[src/rtl/ts_packet_sync_pkg.sv]
// Shared definitions for the TS packet synchroniser: the MPEG-TS sync byte,
// the HUNT/VERIFY/LOCK state encodings and the byte-counter wrap helper.
package ts_packet_sync_pkg;

    localparam logic [7:0] TS_SYNC_BYTE = 8'h47;

    typedef enum logic [1:0] {
        ST_HUNT   = 2'd0,
        ST_VERIFY = 2'd1,
        ST_LOCK   = 2'd2
    } state_t;

    // Byte counter advance: wraps to 0 after the last byte of a packet.
    function automatic logic [7:0] bc_next(input logic [7:0] bc, input logic [7:0] last);
        return (bc == last) ? 8'd0 : bc + 8'd1;
    endfunction

endpackage

[src/rtl/ts_packet_sync_edge_sync.sv]
// Two-flop synchroniser into the clk domain with a rising-edge detector per bit.
// sync is the synchronised level; rise is high for one clk when sync goes 0->1.
module edge_sync #(
    parameter int WIDTH = 1
) (
    input  logic             clk,
    input  logic             rst_n,
    input  logic [WIDTH-1:0] async_in,
    output logic [WIDTH-1:0] sync,
    output logic [WIDTH-1:0] rise
);

    logic [WIDTH-1:0] s1;
    logic [WIDTH-1:0] s2;
    logic [WIDTH-1:0] s3;

    // Metastability chain plus one history stage for edge detection.
    always_ff @(posedge clk) begin
        if (!rst_n) begin
            s1 <= '0;
            s2 <= '0;
            s3 <= '0;
        end else begin
            s1 <= async_in;
            s2 <= s1;
            s3 <= s2;
        end
    end

    assign sync = s2;
    assign rise = s2 & ~s3;

endmodule

[src/rtl/ts_packet_sync.sv]
// TS packet synchroniser: brings an asynchronous byte stream into the CLK
// domain, hunts for the 0x47 sync byte, verifies LOCK_CNT consecutive packets,
// then emits aligned bytes with a packet-start strobe while locked.
// Optional build macro TS_ERR_COUNT_EN adds the saturating ERR_CNT output.
// dbg_state exposes the acquisition FSM state.
module ts_packet_sync
    import ts_packet_sync_pkg::*;
#(
    parameter int PKT_LEN  = 188,
    parameter int LOCK_CNT = 3,
    parameter int LOSS_CNT = 3
) (
    input  logic        CLK,
    input  logic        RST,
    input  logic        RESET_ON_CHANGE,
    input  logic [7:0]  DATA_IN,
    input  logic        DCLK_IN,
    input  logic        D_VALID_IN,
    input  logic        P_SYNC_IN,
    output logic [7:0]  DATA_OUT,
    output logic        D_VALID_OUT,
    output logic        P_SYNC_OUT,
    output logic        LOCK,
`ifdef TS_ERR_COUNT_EN
    output logic [15:0] ERR_CNT,
`endif
    output state_t      dbg_state
);

    localparam logic [7:0] LAST_BC = 8'(PKT_LEN - 1);
    localparam logic [7:0] LOCK_TH = 8'(LOCK_CNT);
    localparam logic [7:0] LOSS_TH = 8'(LOSS_CNT);

    // Control lines: bit 0 DCLK, bit 1 D_VALID, bit 2 P_SYNC.
    logic [2:0] ctl_sync;
    logic [2:0] ctl_rise;
    logic [7:0] data_s1;
    logic [7:0] data_s2;
    logic       bs;
    logic       unused_bits;

    edge_sync #(.WIDTH(3)) u_ctl_sync (
        .clk      (CLK),
        .rst_n    (RST),
        .async_in ({P_SYNC_IN, D_VALID_IN, DCLK_IN}),
        .sync     (ctl_sync),
        .rise     (ctl_rise)
    );

    // Data bus synchroniser; the source holds DATA_IN stable around the DCLK edge.
    always_ff @(posedge CLK) begin
        if (!RST) begin
            data_s1 <= 8'h00;
            data_s2 <= 8'h00;
        end else begin
            data_s1 <= DATA_IN;
            data_s2 <= data_s1;
        end
    end

    assign bs          = ctl_rise[0] & ctl_sync[1];
    assign unused_bits = &{1'b0, ctl_sync[0], ctl_rise[2:1]};

    state_t     state;
    state_t     state_n;
    logic [7:0] bc;
    logic [7:0] bc_n;
    logic [7:0] good;
    logic [7:0] good_n;
    logic [7:0] bad;
    logic [7:0] bad_n;
    logic [7:0] data_n;
    logic       dv_n;
    logic       ps_n;
`ifdef TS_ERR_COUNT_EN
    logic [15:0] err_n;
`endif

    // State, counters and output registers.
    always_ff @(posedge CLK) begin
        if (!RST) begin
            state       <= ST_HUNT;
            bc          <= 8'd0;
            good        <= 8'd0;
            bad         <= 8'd0;
            DATA_OUT    <= 8'h00;
            D_VALID_OUT <= 1'b0;
            P_SYNC_OUT  <= 1'b0;
`ifdef TS_ERR_COUNT_EN
            ERR_CNT     <= 16'h0000;
`endif
        end else begin
            state       <= state_n;
            bc          <= bc_n;
            good        <= good_n;
            bad         <= bad_n;
            DATA_OUT    <= data_n;
            D_VALID_OUT <= dv_n;
            P_SYNC_OUT  <= ps_n;
`ifdef TS_ERR_COUNT_EN
            ERR_CNT     <= err_n;
`endif
        end
    end

    // Acquisition FSM: next state, counters and output strobes per byte strobe.
    always_comb begin
        state_n = state;
        bc_n    = bc;
        good_n  = good;
        bad_n   = bad;
        data_n  = DATA_OUT;
        dv_n    = 1'b0;
        ps_n    = 1'b0;
`ifdef TS_ERR_COUNT_EN
        err_n   = ERR_CNT;
`endif
        if (RESET_ON_CHANGE) begin
            // Channel change wins over any byte arriving in the same cycle.
            state_n = ST_HUNT;
            bc_n    = 8'd0;
            good_n  = 8'd0;
            bad_n   = 8'd0;
`ifdef TS_ERR_COUNT_EN
            err_n   = 16'h0000;
`endif
        end else if (bs) begin
            case (state)
                ST_HUNT: begin
                    if (ctl_sync[2] && data_s2 == TS_SYNC_BYTE) begin
                        state_n = ST_VERIFY;
                        bc_n    = 8'd1;
                        good_n  = 8'd1;
                        bad_n   = 8'd0;
                    end
                end
                ST_VERIFY: begin
                    bc_n = bc_next(bc, LAST_BC);
                    if (bc == 8'd0) begin
                        if (data_s2 == TS_SYNC_BYTE) begin
                            good_n = good + 8'd1;
                            if (good_n >= LOCK_TH) begin
                                state_n = ST_LOCK;
                                bad_n   = 8'd0;
                            end
                        end else begin
                            state_n = ST_HUNT;
                            bc_n    = 8'd0;
                            good_n  = 8'd0;
                        end
                    end
                end
                ST_LOCK: begin
                    // Alignment follows BC only; P_SYNC_IN is not consulted here.
                    bc_n   = bc_next(bc, LAST_BC);
                    data_n = data_s2;
                    dv_n   = 1'b1;
                    ps_n   = (bc == 8'd0);
                    if (bc == 8'd0) begin
                        if (data_s2 == TS_SYNC_BYTE) begin
                            bad_n = 8'd0;
                        end else begin
                            bad_n = bad + 8'd1;
`ifdef TS_ERR_COUNT_EN
                            if (ERR_CNT != 16'hFFFF) begin
                                err_n = ERR_CNT + 16'd1;
                            end
`endif
                            if (bad_n >= LOSS_TH) begin
                                state_n = ST_HUNT;
                                bc_n    = 8'd0;
                                good_n  = 8'd0;
                                bad_n   = 8'd0;
                            end
                        end
                    end
                end
                default: begin
                    state_n = ST_HUNT;
                    bc_n    = 8'd0;
                    good_n  = 8'd0;
                    bad_n   = 8'd0;
                end
            endcase
        end
    end

    assign LOCK      = (state == ST_LOCK);
    assign dbg_state = state;

endmodule

[config.mk]
export PLATFORM = asap7
export DESIGN_NAME = ts_packet_sync
export DESIGN_NICKNAME = d
export VERILOG_FILES = /design/src/rtl/ts_packet_sync_pkg.sv /design/src/rtl/ts_packet_sync_edge_sync.sv /design/src/rtl/ts_packet_sync.sv
export SDC_FILE = /design/constraint.sdc
export NUM_CORES = 1
export LEC_CHECK = 0
export BUFFER_PORTS_ARGS = -buffer_cell BUFx2_ASAP7_75t_R
export CAP_MARGIN = 20
export CORE_MARGIN = 1
export CORE_UTILIZATION = 40
export CORNER = WC
export DETAILED_ROUTE_END_ITERATION = 7
export GPL_TIMING_DRIVEN = 0
export HOLD_SLACK_MARGIN = 12.0
export SLEW_MARGIN = 20
export SYNTH_ARGS = -nofsm -noshare
export SYNTH_HDL_FRONTEND = slang
export SYNTH_SLANG_ARGS = --single-unit
[constraint.sdc]
# times in ps, capacitances in fF
create_clock -name CLK -period 546 [get_ports CLK]
set_input_delay 54.6 -clock CLK [delete_from_list [all_inputs] [get_ports CLK]]
set_output_delay 54.6 -clock CLK [all_outputs]
set_load 10 [all_outputs]
# Word level (Yosys, flattened, before mapping)
# Cells that the tools add are included.
# totals
output_inout_bits,13
register_bits,59
word_cells,78
inputBits,14
# classes
n_eq_ne,12
mux,31
addsub,3
n_lt_le_gt_ge,2
n_reduce_logical,11
n_bitwise,7
# op_table
op,count
8-bit 2-to-1 mux,19
8-bit case mux with 3 select lines,3
8-bit by 1-bit adder with 8-bit output (second input constant),3
8-bit by 2-bit >= comparator with 1-bit output (second input constant),2
2-bit 2-to-1 mux,7
6-bit AND reduction,2
2-bit != test (second input constant),5
8-bit by 7-bit == test with 1-bit output (second input constant),1
8-bit == test (second input constant),1
8-bit zero test,1
7-bit AND reduction,1
2-bit case mux with 3 select lines,1
1-bit NOT,5
2-bit by 1-bit != test with 1-bit output (second input constant),2
4-bit OR reduction,1
3-bit != test (second input constant),1
3-bit AND reduction,1
3-bit OR reduction,1
1-bit AND,2
2-bit by 1-bit == test with 1-bit output (second input constant),1
2-bit == test (second input constant),1
2-bit zero test,1
2-bit AND reduction,1
2-bit OR reduction,1
2 further kinds,2

# Logic depth before layout (Yosys ltp)
# Gate-level depths: netlist (run 1).
# depth
ltp_word,6
ltp_mapped,9
ltp_nobuf,6

# Hierarchy
# Synthesis (run 1) repeated with hierarchy kept, for this count alone.
# unflattened
cells_unflattened,284
hier_area_um2,36.246
# by_module_without_submodules
module,seq_area_each_um2,instances,area_each_um2,cells_per_inst
ts_packet_sync,13.414,1,32.178,257
edge_sync,2.624,1,4.068,27

# Worst setup path after synthesis (run 1)
# OpenSTA, ideal clock, no wires.
# synth_path
kind,register to register
start,register state[0] (netlist: dbg_state[0])
end,register bc[2]
t_arrival_ps,461.7
stages_incl_launch_ff,8
required_ps,516.1
setup_time_ps,29.9
path_slack_ps,54.4
path_buffers,2
period_less_slack_ps,491.6
path_cell_list,DFFHQNx1 INVx1 AND2x2 AND3x1 BUFx2 OA21x2 BUFx3 AND4x2
# synth_via
elab_chain_cells,3
elab_cells_between_ends,6
classes_between,3 x eq/ne; 1 x mux; 2 x reduce/logical
# synth_lines
element,line_no,rtl
"start, declared",ts_packet_sync.sv:64,state_t state;
"start signal, assigned",ts_packet_sync.sv:93,state <= state_n;
2-bit zero test,ts_packet_sync.sv:128,case (state)
2-bit != test (no line),-,
2-bit AND reduction (no line),-,
"end signal, assigned",ts_packet_sync.sv:94,bc <= bc_n;
"end, declared",ts_packet_sync.sv:66,logic [7:0] bc;
# Parallel ways exist; a longest one is shown, timed or not.
# A chain may end at the register's enable or synchronous reset.

# Final worst setup path (run 1)
# layout_path
start,register bc[0]
end,register good[7]
# layout_via
elab_chain_cells,3
elab_cells_between_ends,4
classes_between,2 x eq/ne; 2 x reduce/logical
# layout_lines
element,line_no,rtl
8-bit zero test (*),"ts_packet_sync.sv:139, ts_packet_sync.sv:159",
2-bit != test (no line) or 2-bit by 1-bit != test with 1-bit output (tied branches),-,
6-bit AND reduction (no line) (*),-,
"end signal, assigned",ts_packet_sync.sv:95,good <= good_n;
"end, declared",ts_packet_sync.sv:68,logic [7:0] good;
# Mark *: on every way between the ends. The rest lies on a longest branch, timed or not.

==> results of run 1 <==
final timing paths:
check	startpoint	slack, ps	endpoint
worst max-delay path	bc[0]	53	good[7]
worst min-delay path	RESET_ON_CHANGE	20	bad[0]
worst max register to register	bc[0]	53	good[7]
worst min register to register	u_ctl_sync.sync[0]	87	u_ctl_sync.s3[0]
cell usage after synthesis (3+ instances only):
| cell type | instances |
|---|---|
| DFFHQNx1 | 53 |
| INVx1 | 44 |
| AND2x2 | 30 |
| NAND2x1 | 16 |
| BUFx2 | 14 |
| OA21x2 | 12 |
| AND3x1 | 11 |
| AO21x1 | 11 |
| OA211x2 | 10 |
| OR3x1 | 10 |
| AND4x1 | 9 |
| NOR2x1 | 7 |
| AND3x2 | 4 |
| AND4x2 | 4 |
| BUFx3 | 4 |
| OR4x1 | 4 |
| AND5x1 | 3 |
| OAI21x1 | 3 |
| XOR2x2 | 3 |
logic make-up after synthesis:
logic type | Yosys count | share of synthesized area
simple gates | 104 | 0.285
buf+inv | 65 | 0.104
flops | 53 | 0.450
compound gates | 43 | 0.147
xor+xnor | 3 | 0.0140
flip-flops by register name, summed over array words and instances, names as in the netlist:
register,flops
u_ctl_sync.sync,3
good,8
bc,8
bad,2
P_SYNC_OUT,1
D_VALID_OUT,1
u_ctl_sync.s3,1
data_s2,8
data_s1,8
DATA_OUT,8
u_ctl_sync.s1,3
dbg_state,2
layout make-up:
type	instances	area (sq um)
fillers	456	43.9
flip-flops and latches	53	15.5
multi-input cells	150	15.3
repair buffers	49	3.57
inverters	46	2.04
well taps	68	1.98
plain buffers	19	1.52
clock inverters	3	0.583
clock buffers	5	0.365
report_power, final:
| part | switching [mW] | leakage [nW] | internal (mW) |
|---|---|---|---|
| Sequential | 0.000847 | 139 | 0.0914 |
| Combinational | 0.00310 | 391 | 0.00486 |
| Clock | 0.0321 | 11.3 | 0.0116 |
| Total | 0.0361 | 542 | 0.108 |
critical path, delay by kind of cell, from the launching register on:
family	cells	cell delay, ps
AOI/OAI and AO/OA	3	147
and+or+nand+nor	3	201
DFF	1	123
through the flow:
| stage | util | instance area [sq um] |
|---|---|---|
| 2_1_floorplan | - | 34.4 |
| 3_3_place_gp | 0.451 | 38.2 |
| 3_5_place_dp | 0.451 | 38.2 |
| 4_1_cts | 0.482 | 40.9 |
| 5_1_grt | 0.482 | 40.9 |
| 6_report | 0.482 | 40.9 |
metal layers:
layer	up-vias	GRT usage	part of all wire
M7	-	0	0
M6	0	0	0
M5	0	0.0191	0.033
M4	20	0.0181	0.052
M3	55	0.101	0.47
M2	1118	0.124	0.45
M1	994	-	-
==> flow_summary.toml, run 1 <==
[setup_path]
cp-start-kind = "flip-flop"
required_ps = 616
cp-end-kind = "flip-flop"
worstPathArrival_ps = 564
crit_fanout = 8
crit_chain = "AND4x1 > AND3x1 > OAI21x1 > AOI211x1 > AND5x1 > OA21x2"
cpMaxStageDelayCell = "DFFHQNx1"
crit_type = "flip-flop to flip-flop"
r2r_cells = 6
critPathMaxStageDelay_ps = 123

[drt]
post-route-drc-count = 0
first_pass_iters = 3
vias_per_cell = 5.56
wirelength_um = 522
dr.first_iter.drc_count = 72
vias = 2187
dr_wl_m3_um = 243
ant_nets = 0
wl_m2_um = 233
dr_wl_m4_um = 27
wl_per_cell_um = 1.33

[timing]
finalSetupViolations = 0
max_slew_margin = 0.486
worst_pin_slew_ps = 164
hold_ws_ps = 19.6
fin_crit_ps = 493
fmax_mhz = 2030
fin_skew_ps = 11.1
setup-tns-final_ps = 0
fin_crit_sh = 0.903
finalHoldViolCount = 0
fin_ws_ps = 52.9
rsz0062_at_grt = "false"
drv_slew = 0

[clock_tree]
postCtsSetupBuffers = 0
clkTransAtPathRegs_ps = 84
clk_latency_ps = 92
clockBufferDepth = 2
hold_buffers = 23
root_buffer = "BUFx2"
cts_tree = "done"
clock_sinks = 53
ctsResizeCount = 0
numCtsBuffers = 5
ctsHtreeMaxLevel = 2

[worst_hold_path]
min_path_type = "input pin to flip-flop"
min_path_cells = 4

[placed_design]
gp_congestion = 0.514
place_ws_ps = 72.3
place_hpwl_um = 388
io_buffers = 26
place_inst = 362

[cells_and_area]
fin_cells = 393
final_common_cell = "BUFx2"
final_nets = 338
drive_above_1_share = 0.458
final_cell_mix = "BUFx2, DFFHQNx1, INVx1"
area_delta_synth_final_pct = 18.9
diodes = 0

[synth]
avgSynthCellArea_sq_um = 0.128
synthFlopType = "DFFHQNx1"
ys_ff_latch = 53
synth_area_leaders = "DFFHQNx1, AND2x2, INVx1, NAND2x1, OA21x2"
yosysTopAreaCell = "DFFHQNx1"
ys_async_sr_fraction = 0
synth_area_sq_um = 34.4
yosys_warnings = 1
synth_cells = 268
synth_top_area_share = 0.450
synth.distinct_cells = 31
synth_nets = 282
synth.yosys.seq_area_share = 0.450

[floorplan]
num_rows = 34
die_y_um = 11.3
core_sq_um = 84.8
start_util = 0.405
die_w_um = 11.3
dieArea_sq_um = 127
io_pins = 27

[pwr]
ir_drop_uv = 1280
pwr_density_cell_nw_per_um2 = 3540
p_total_mw = 0.144
p_leak_nw = 542

[global_routing]
track_usage = 0.0536
grt_pass1_vias = 2082
grt_pass1_wl_um = 882
grt_max_degree = 20
gr-total-overflow = 0

[flow_run]
max_cap_viol_count = 0

[outcome]
status = "complete, no violations"
Power figures use the tool's default switching activity.
==> run 2, diff against run 1 <==
--- a/config.mk
+++ b/config.mk
@@ -7,12 +7,14 @@
 export LEC_CHECK = 0
 export BUFFER_PORTS_ARGS = -buffer_cell BUFx2_ASAP7_75t_R
 export CAP_MARGIN = 20
+export CORE_ASPECT_RATIO = 0.9
 export CORE_MARGIN = 1
-export CORE_UTILIZATION = 40
+export CORE_UTILIZATION = 58
 export CORNER = WC
 export DETAILED_ROUTE_END_ITERATION = 7
 export GPL_TIMING_DRIVEN = 0
 export HOLD_SLACK_MARGIN = 12.0
+export PLACE_DENSITY = 0.8
 export SLEW_MARGIN = 20
 export SYNTH_ARGS = -nofsm -noshare
 export SYNTH_HDL_FRONTEND = slang
==> flow_summary.toml, run 2 (synthesis gave the netlist of run 1 again) <==
[placed_design]
place_area_sq_um = 37.8
io_buffers = 26
place_hpwl_um = 386
place_ws_ps = 73.5
gp_congestion = 0.529

[timing]
finalSetupViolations = 0
fin_skew_ps = 12.9
fmax_mhz = 2030
fin_crit_ps = 493
finalHoldViolCount = 0
drv_slew = 0
worst_pin_slew_ps = 161
rsz0062_at_grt = "false"
fin_ws_ps = 53.5
setup-tns-final_ps = 0
fin_crit_sh = 0.902
max_slew_margin = 0.497

[global_routing]
gr-total-overflow = 0
track_usage = 0.0725
grt_max_degree = 20
use_m3 = 0.142
m4_usage = 0.0233
m2_usage = 0.161
grt_pass1_vias = 2150
grt_pass1_wl_um = 890
busiest_layer = "M2"

[drt]
dr_wl_m3_um = 260
first_pass_iters = 4
ant_nets = 0
dr.first_iter.drc_count = 48
dr_wl_m4_um = 37
vias = 2314
post-route-drc-count = 0
wl_m2_um = 209
vias_per_cell = 6.12
wl_per_cell_um = 1.38
wirelength_um = 523

[setup_path]
r2r_cells = 6
required_ps = 616
rr_endpoint = "good[7]"
crit_fanout = 8
cp-end-kind = "flip-flop"
cp-start-kind = "flip-flop"
crit_type = "flip-flop to flip-flop"
worstPathArrival_ps = 562
reg2reg_from = "bc[0]"
r2r_slack_ps = 53

[floorplan]
core_sq_um = 56.5
die_y_um = 9.30
start_util = 0.608
dieArea_sq_um = 94.1
die_w_um = 10.1
io_pins = 27
num_rows = 26

[worst_hold_path]
min_path_type = "input pin to flip-flop"
hp-start = "RST"
min_path_cells = 3
whs_endpoint = "D_VALID_OUT"

[pwr]
p_total_mw = 0.144
p_leak_nw = 542
pwr_density_cell_nw_per_um2 = 3550
ir_drop_uv = 1010

[clock_tree]
cts_tree = "done"
root_buffer = "BUFx2"
clk_latency_ps = 93
clock_sinks = 53
ctsHtreeMaxLevel = 2
numCtsBuffers = 5
clkTransAtPathRegs_ps = 84
clockBufferDepth = 2

[cells_and_area]
final_common_cell = "BUFx2"
area_delta_synth_final_pct = 18.3
diodes = 0
final_nets = 339
final_cell_mix = "BUFx2, DFFHQNx1, INVx1"
drive_above_1_share = 0.460
stdcell_area_sq_um = 40.6

[flow_run]
max_cap_viol_count = 0

[outcome]
status = "complete, no violations"
[run 2: changes by cell type in the layout (fill, tap and decap cells not counted)]
cell	previous run	this run
CKINVDCx6p67	1	0
CKINVDCx5p33	0	2
BUFx2	68	69
INVx6	2	1
[run 2: layer usage]
metal | vias to the layer above | part of all wire
M3 | 101 | 0.50
M2 | 1195 | 0.40
M5 | 0 | 0.031
M4 | 22 | 0.071
M6 | 0 | 0
M7 | - | 0
M1 | 996 | -
[run 2: worst max-delay path by stage]
stage                      start      end  slack (ps)  depth (start not counted)
finish                     bc[0]  good[7]          53                          6
global route               bc[0]  good[7]          37                          6
CTS                   data_s2[3]  good[7]          55                          6
detailed placement         bc[0]  good[7]          73                          6
global placement           bc[0]  good[7]          73                          6
floorplan           dbg_state[0]    bc[2]          54                          7
[run 2: cell type report]
type	instances	area, sq um
Tap cell	52	1.52
Timing Repair Buffer	50	3.65
Clock buffer	5	0.365
Sequential cell	53	15.5
Inverter	46	2.04
Fill cell	281	15.8
Buffer	19	1.52
Multi-Input combinational cell	150	15.3
Clock inverter	3	0.758
[run 2: metrics by stage]
step / utilization / instances / hold slack (ps)
4_1_cts: 0.718 / 377 / 15.0
6_report: 0.719 / 378 / 18.6
5_1_grt: 0.719 / 378 / 14.4
3_3_place_gp: 0.669 / 346 / 89.7
2_1_floorplan: - / 268 / 64.2
3_5_place_dp: 0.669 / 346 / 90.0
[run 2: critical path: stages (launching register included)]
cell,delay (ps)
DFFHQNx1,122
AND4x1,72
AND3x1,50
OAI21x1,28
AOI211x1,83
AND5x1,80
OA21x2,34
[run 2: report_power, final]
part           internal (mW)  total (mW)  switching, mW
combinational        0.00493     0.00853        0.00320
clock                 0.0113      0.0432         0.0319
sequential            0.0914      0.0924       0.000891
[run 2: timing repair]
item,CTS,global route
endpoints found under the hold margin,12,1
resized for setup,0,0
setup endpoints to repair,0,0
setup buffers,0,0
hold buffers,23,1
==> run 3, diff against run 2 <==
--- a/config.mk
+++ b/config.mk
@@ -7,14 +7,13 @@
 export LEC_CHECK = 0
 export BUFFER_PORTS_ARGS = -buffer_cell BUFx2_ASAP7_75t_R
 export CAP_MARGIN = 20
-export CORE_ASPECT_RATIO = 0.9
+export CORE_ASPECT_RATIO = 1.5
 export CORE_MARGIN = 1
-export CORE_UTILIZATION = 58
+export CORE_UTILIZATION = 35
 export CORNER = WC
 export DETAILED_ROUTE_END_ITERATION = 7
 export GPL_TIMING_DRIVEN = 0
 export HOLD_SLACK_MARGIN = 12.0
-export PLACE_DENSITY = 0.8
 export SLEW_MARGIN = 20
 export SYNTH_ARGS = -nofsm -noshare
 export SYNTH_HDL_FRONTEND = slang
==> flow_summary.toml, run 3 (synthesis gave the netlist of run 1 again) <==
[outcome]
status = "complete, no violations"

[worst_hold_path]
min_path_type = "input pin to flip-flop"

[placed_design]
place_inst = 382
place_ws_ps = 71.5
place_area_sq_um = 38.8
gp_congestion = 0.540
place_hpwl_um = 409
io_buffers = 26

[timing]
hold_ws_ps = 16.4
fin_ws_ps = 62.8
finalHoldViolCount = 0
setup-tns-final_ps = 0
max_slew_margin = 0.496
fin_skew_ps = 6.02
finalSetupViolations = 0
drv_slew = 0
rsz0062_at_grt = "false"
fin_crit_sh = 0.885
fmax_mhz = 2070
worst_pin_slew_ps = 161
fin_crit_ps = 483

[floorplan]
num_rows = 44
die_y_um = 14.1
die_w_um = 10.1
core_sq_um = 95.6
io_pins = 27
dieArea_sq_um = 143
start_util = 0.359

[cells_and_area]
diodes = 0
fin_cells = 412
final_common_cell = "BUFx2"
stdcell_area_sq_um = 41.5
postLayoutCoreUtil = 0.434
fillCellCount = 481
drive_above_1_share = 0.457
final_cell_mix = "BUFx2, DFFHQNx1, INVx1"
area_delta_synth_final_pct = 20.8
final_nets = 337

[pwr]
p_clk_frac = 0.330
p_comb_frac = 0.056
p_int_mw = 0.113
switching_share = 0.244
p_total_mw = 0.150
ir_drop_uv = 1350
p_leak_nw = 544
power_frac_seq = 0.614
switching_power_mw = 0.0366
pwr_density_cell_nw_per_um2 = 3610

[clock_tree]
clkTransAtPathRegs_ps = 49
root_buffer = "BUFx4"
ctsHtreeMaxLevel = 2
clockBufferDepth = 2
cts_tree = "done"
numCtsBuffers = 5
clock_sinks = 53
clk_latency_ps = 87

[drt]
wl_per_cell_um = 1.36
vias_per_cell = 5.50
vias = 2264
wirelength_um = 559
ant_nets = 0
dr.first_iter.drc_count = 51
post-route-drc-count = 0
first_pass_iters = 3

[setup_path]
crit_type = "flip-flop to flip-flop"
cp-start-kind = "flip-flop"
cp-end-kind = "flip-flop"
r2r_cells = 6
cpMaxStageDelayCell = "DFFHQNx1"
r2r_slack_ps = 63
worstPathArrival_ps = 551
critPathMaxStageDelay_ps = 114
rr_endpoint = "good[7]"
reg2reg_from = "bc[0]"
crit_chain = "AND4x1 > NAND2x1 > AO21x1 > AOI211x1 > AND5x1 > OA21x2"
crit_fanout = 8
crit_start = "bc[0]"
crit_end = "good[7]"
required_ps = 614

[global_routing]
grt_max_degree = 20
grt_pass1_vias = 2194
track_usage = 0.0500
gr-total-overflow = 0
grt_pass1_wl_um = 914

[flow_run]
max_cap_viol_count = 0
run 3: final cells by class:
type / count / area, sq um / area share
sequential: 53 / 15.5 / 0.372
multi-input combinational: 150 / 15.3 / 0.370
timing repair buffer: 48 / 3.50 / 0.0843
tap: 88 / 2.57 / 0.0618
inverter: 46 / 2.04 / 0.0492
buffer: 19 / 1.52 / 0.0365
clock inverter: 3 / 0.583 / 0.0140
clock buffer: 5 / 0.510 / 0.0123
run 3: how the worst min path moves through the flow:
stage / cells after the start / start / endpoint
3_3_place_gp: 2 / DATA_IN[7] / data_s1[7]
2_1_floorplan: 1 / DATA_IN[0] / data_s1[0]
4_1_cts: 3 / DATA_IN[6] / data_s1[6]
6_report: 3 / P_SYNC_IN / u_ctl_sync.s1[2]
3_5_place_dp: 2 / DATA_IN[3] / data_s1[3]
5_1_grt: 3 / P_SYNC_IN / u_ctl_sync.s1[2]
run 3: worst max-delay path: cells and delay by family (launching register included):
family          cells  cell delay [ps]
simple gates        3              187
flops               1              114
compound gates      3              161
run 3: layer usage:
metal,wire length (um),global-route usage
M5,24,0.0215
M6,0,0
M7,0,0
M3,296,0.112
M4,30,0.0169
M2,208,0.0913
run 3: what timing repair did:
item,CTS,global route
hold buffers,15,7
setup buffers,0,0
endpoints found under the hold margin,12,7
resized for setup,0,0
run 3: power by group through the flow:
stage,sequential [mW],clock (mW),combinational (mW)
CTS,0.0920,0.0505,0.00768
detailed placement,0.0959,0,0.00630
floorplan,0.0958,0,0.00443
global placement,0.0959,0,0.00624
finish,0.0920,0.0495,0.00834
global route,0.0921,0.0533,0.00881
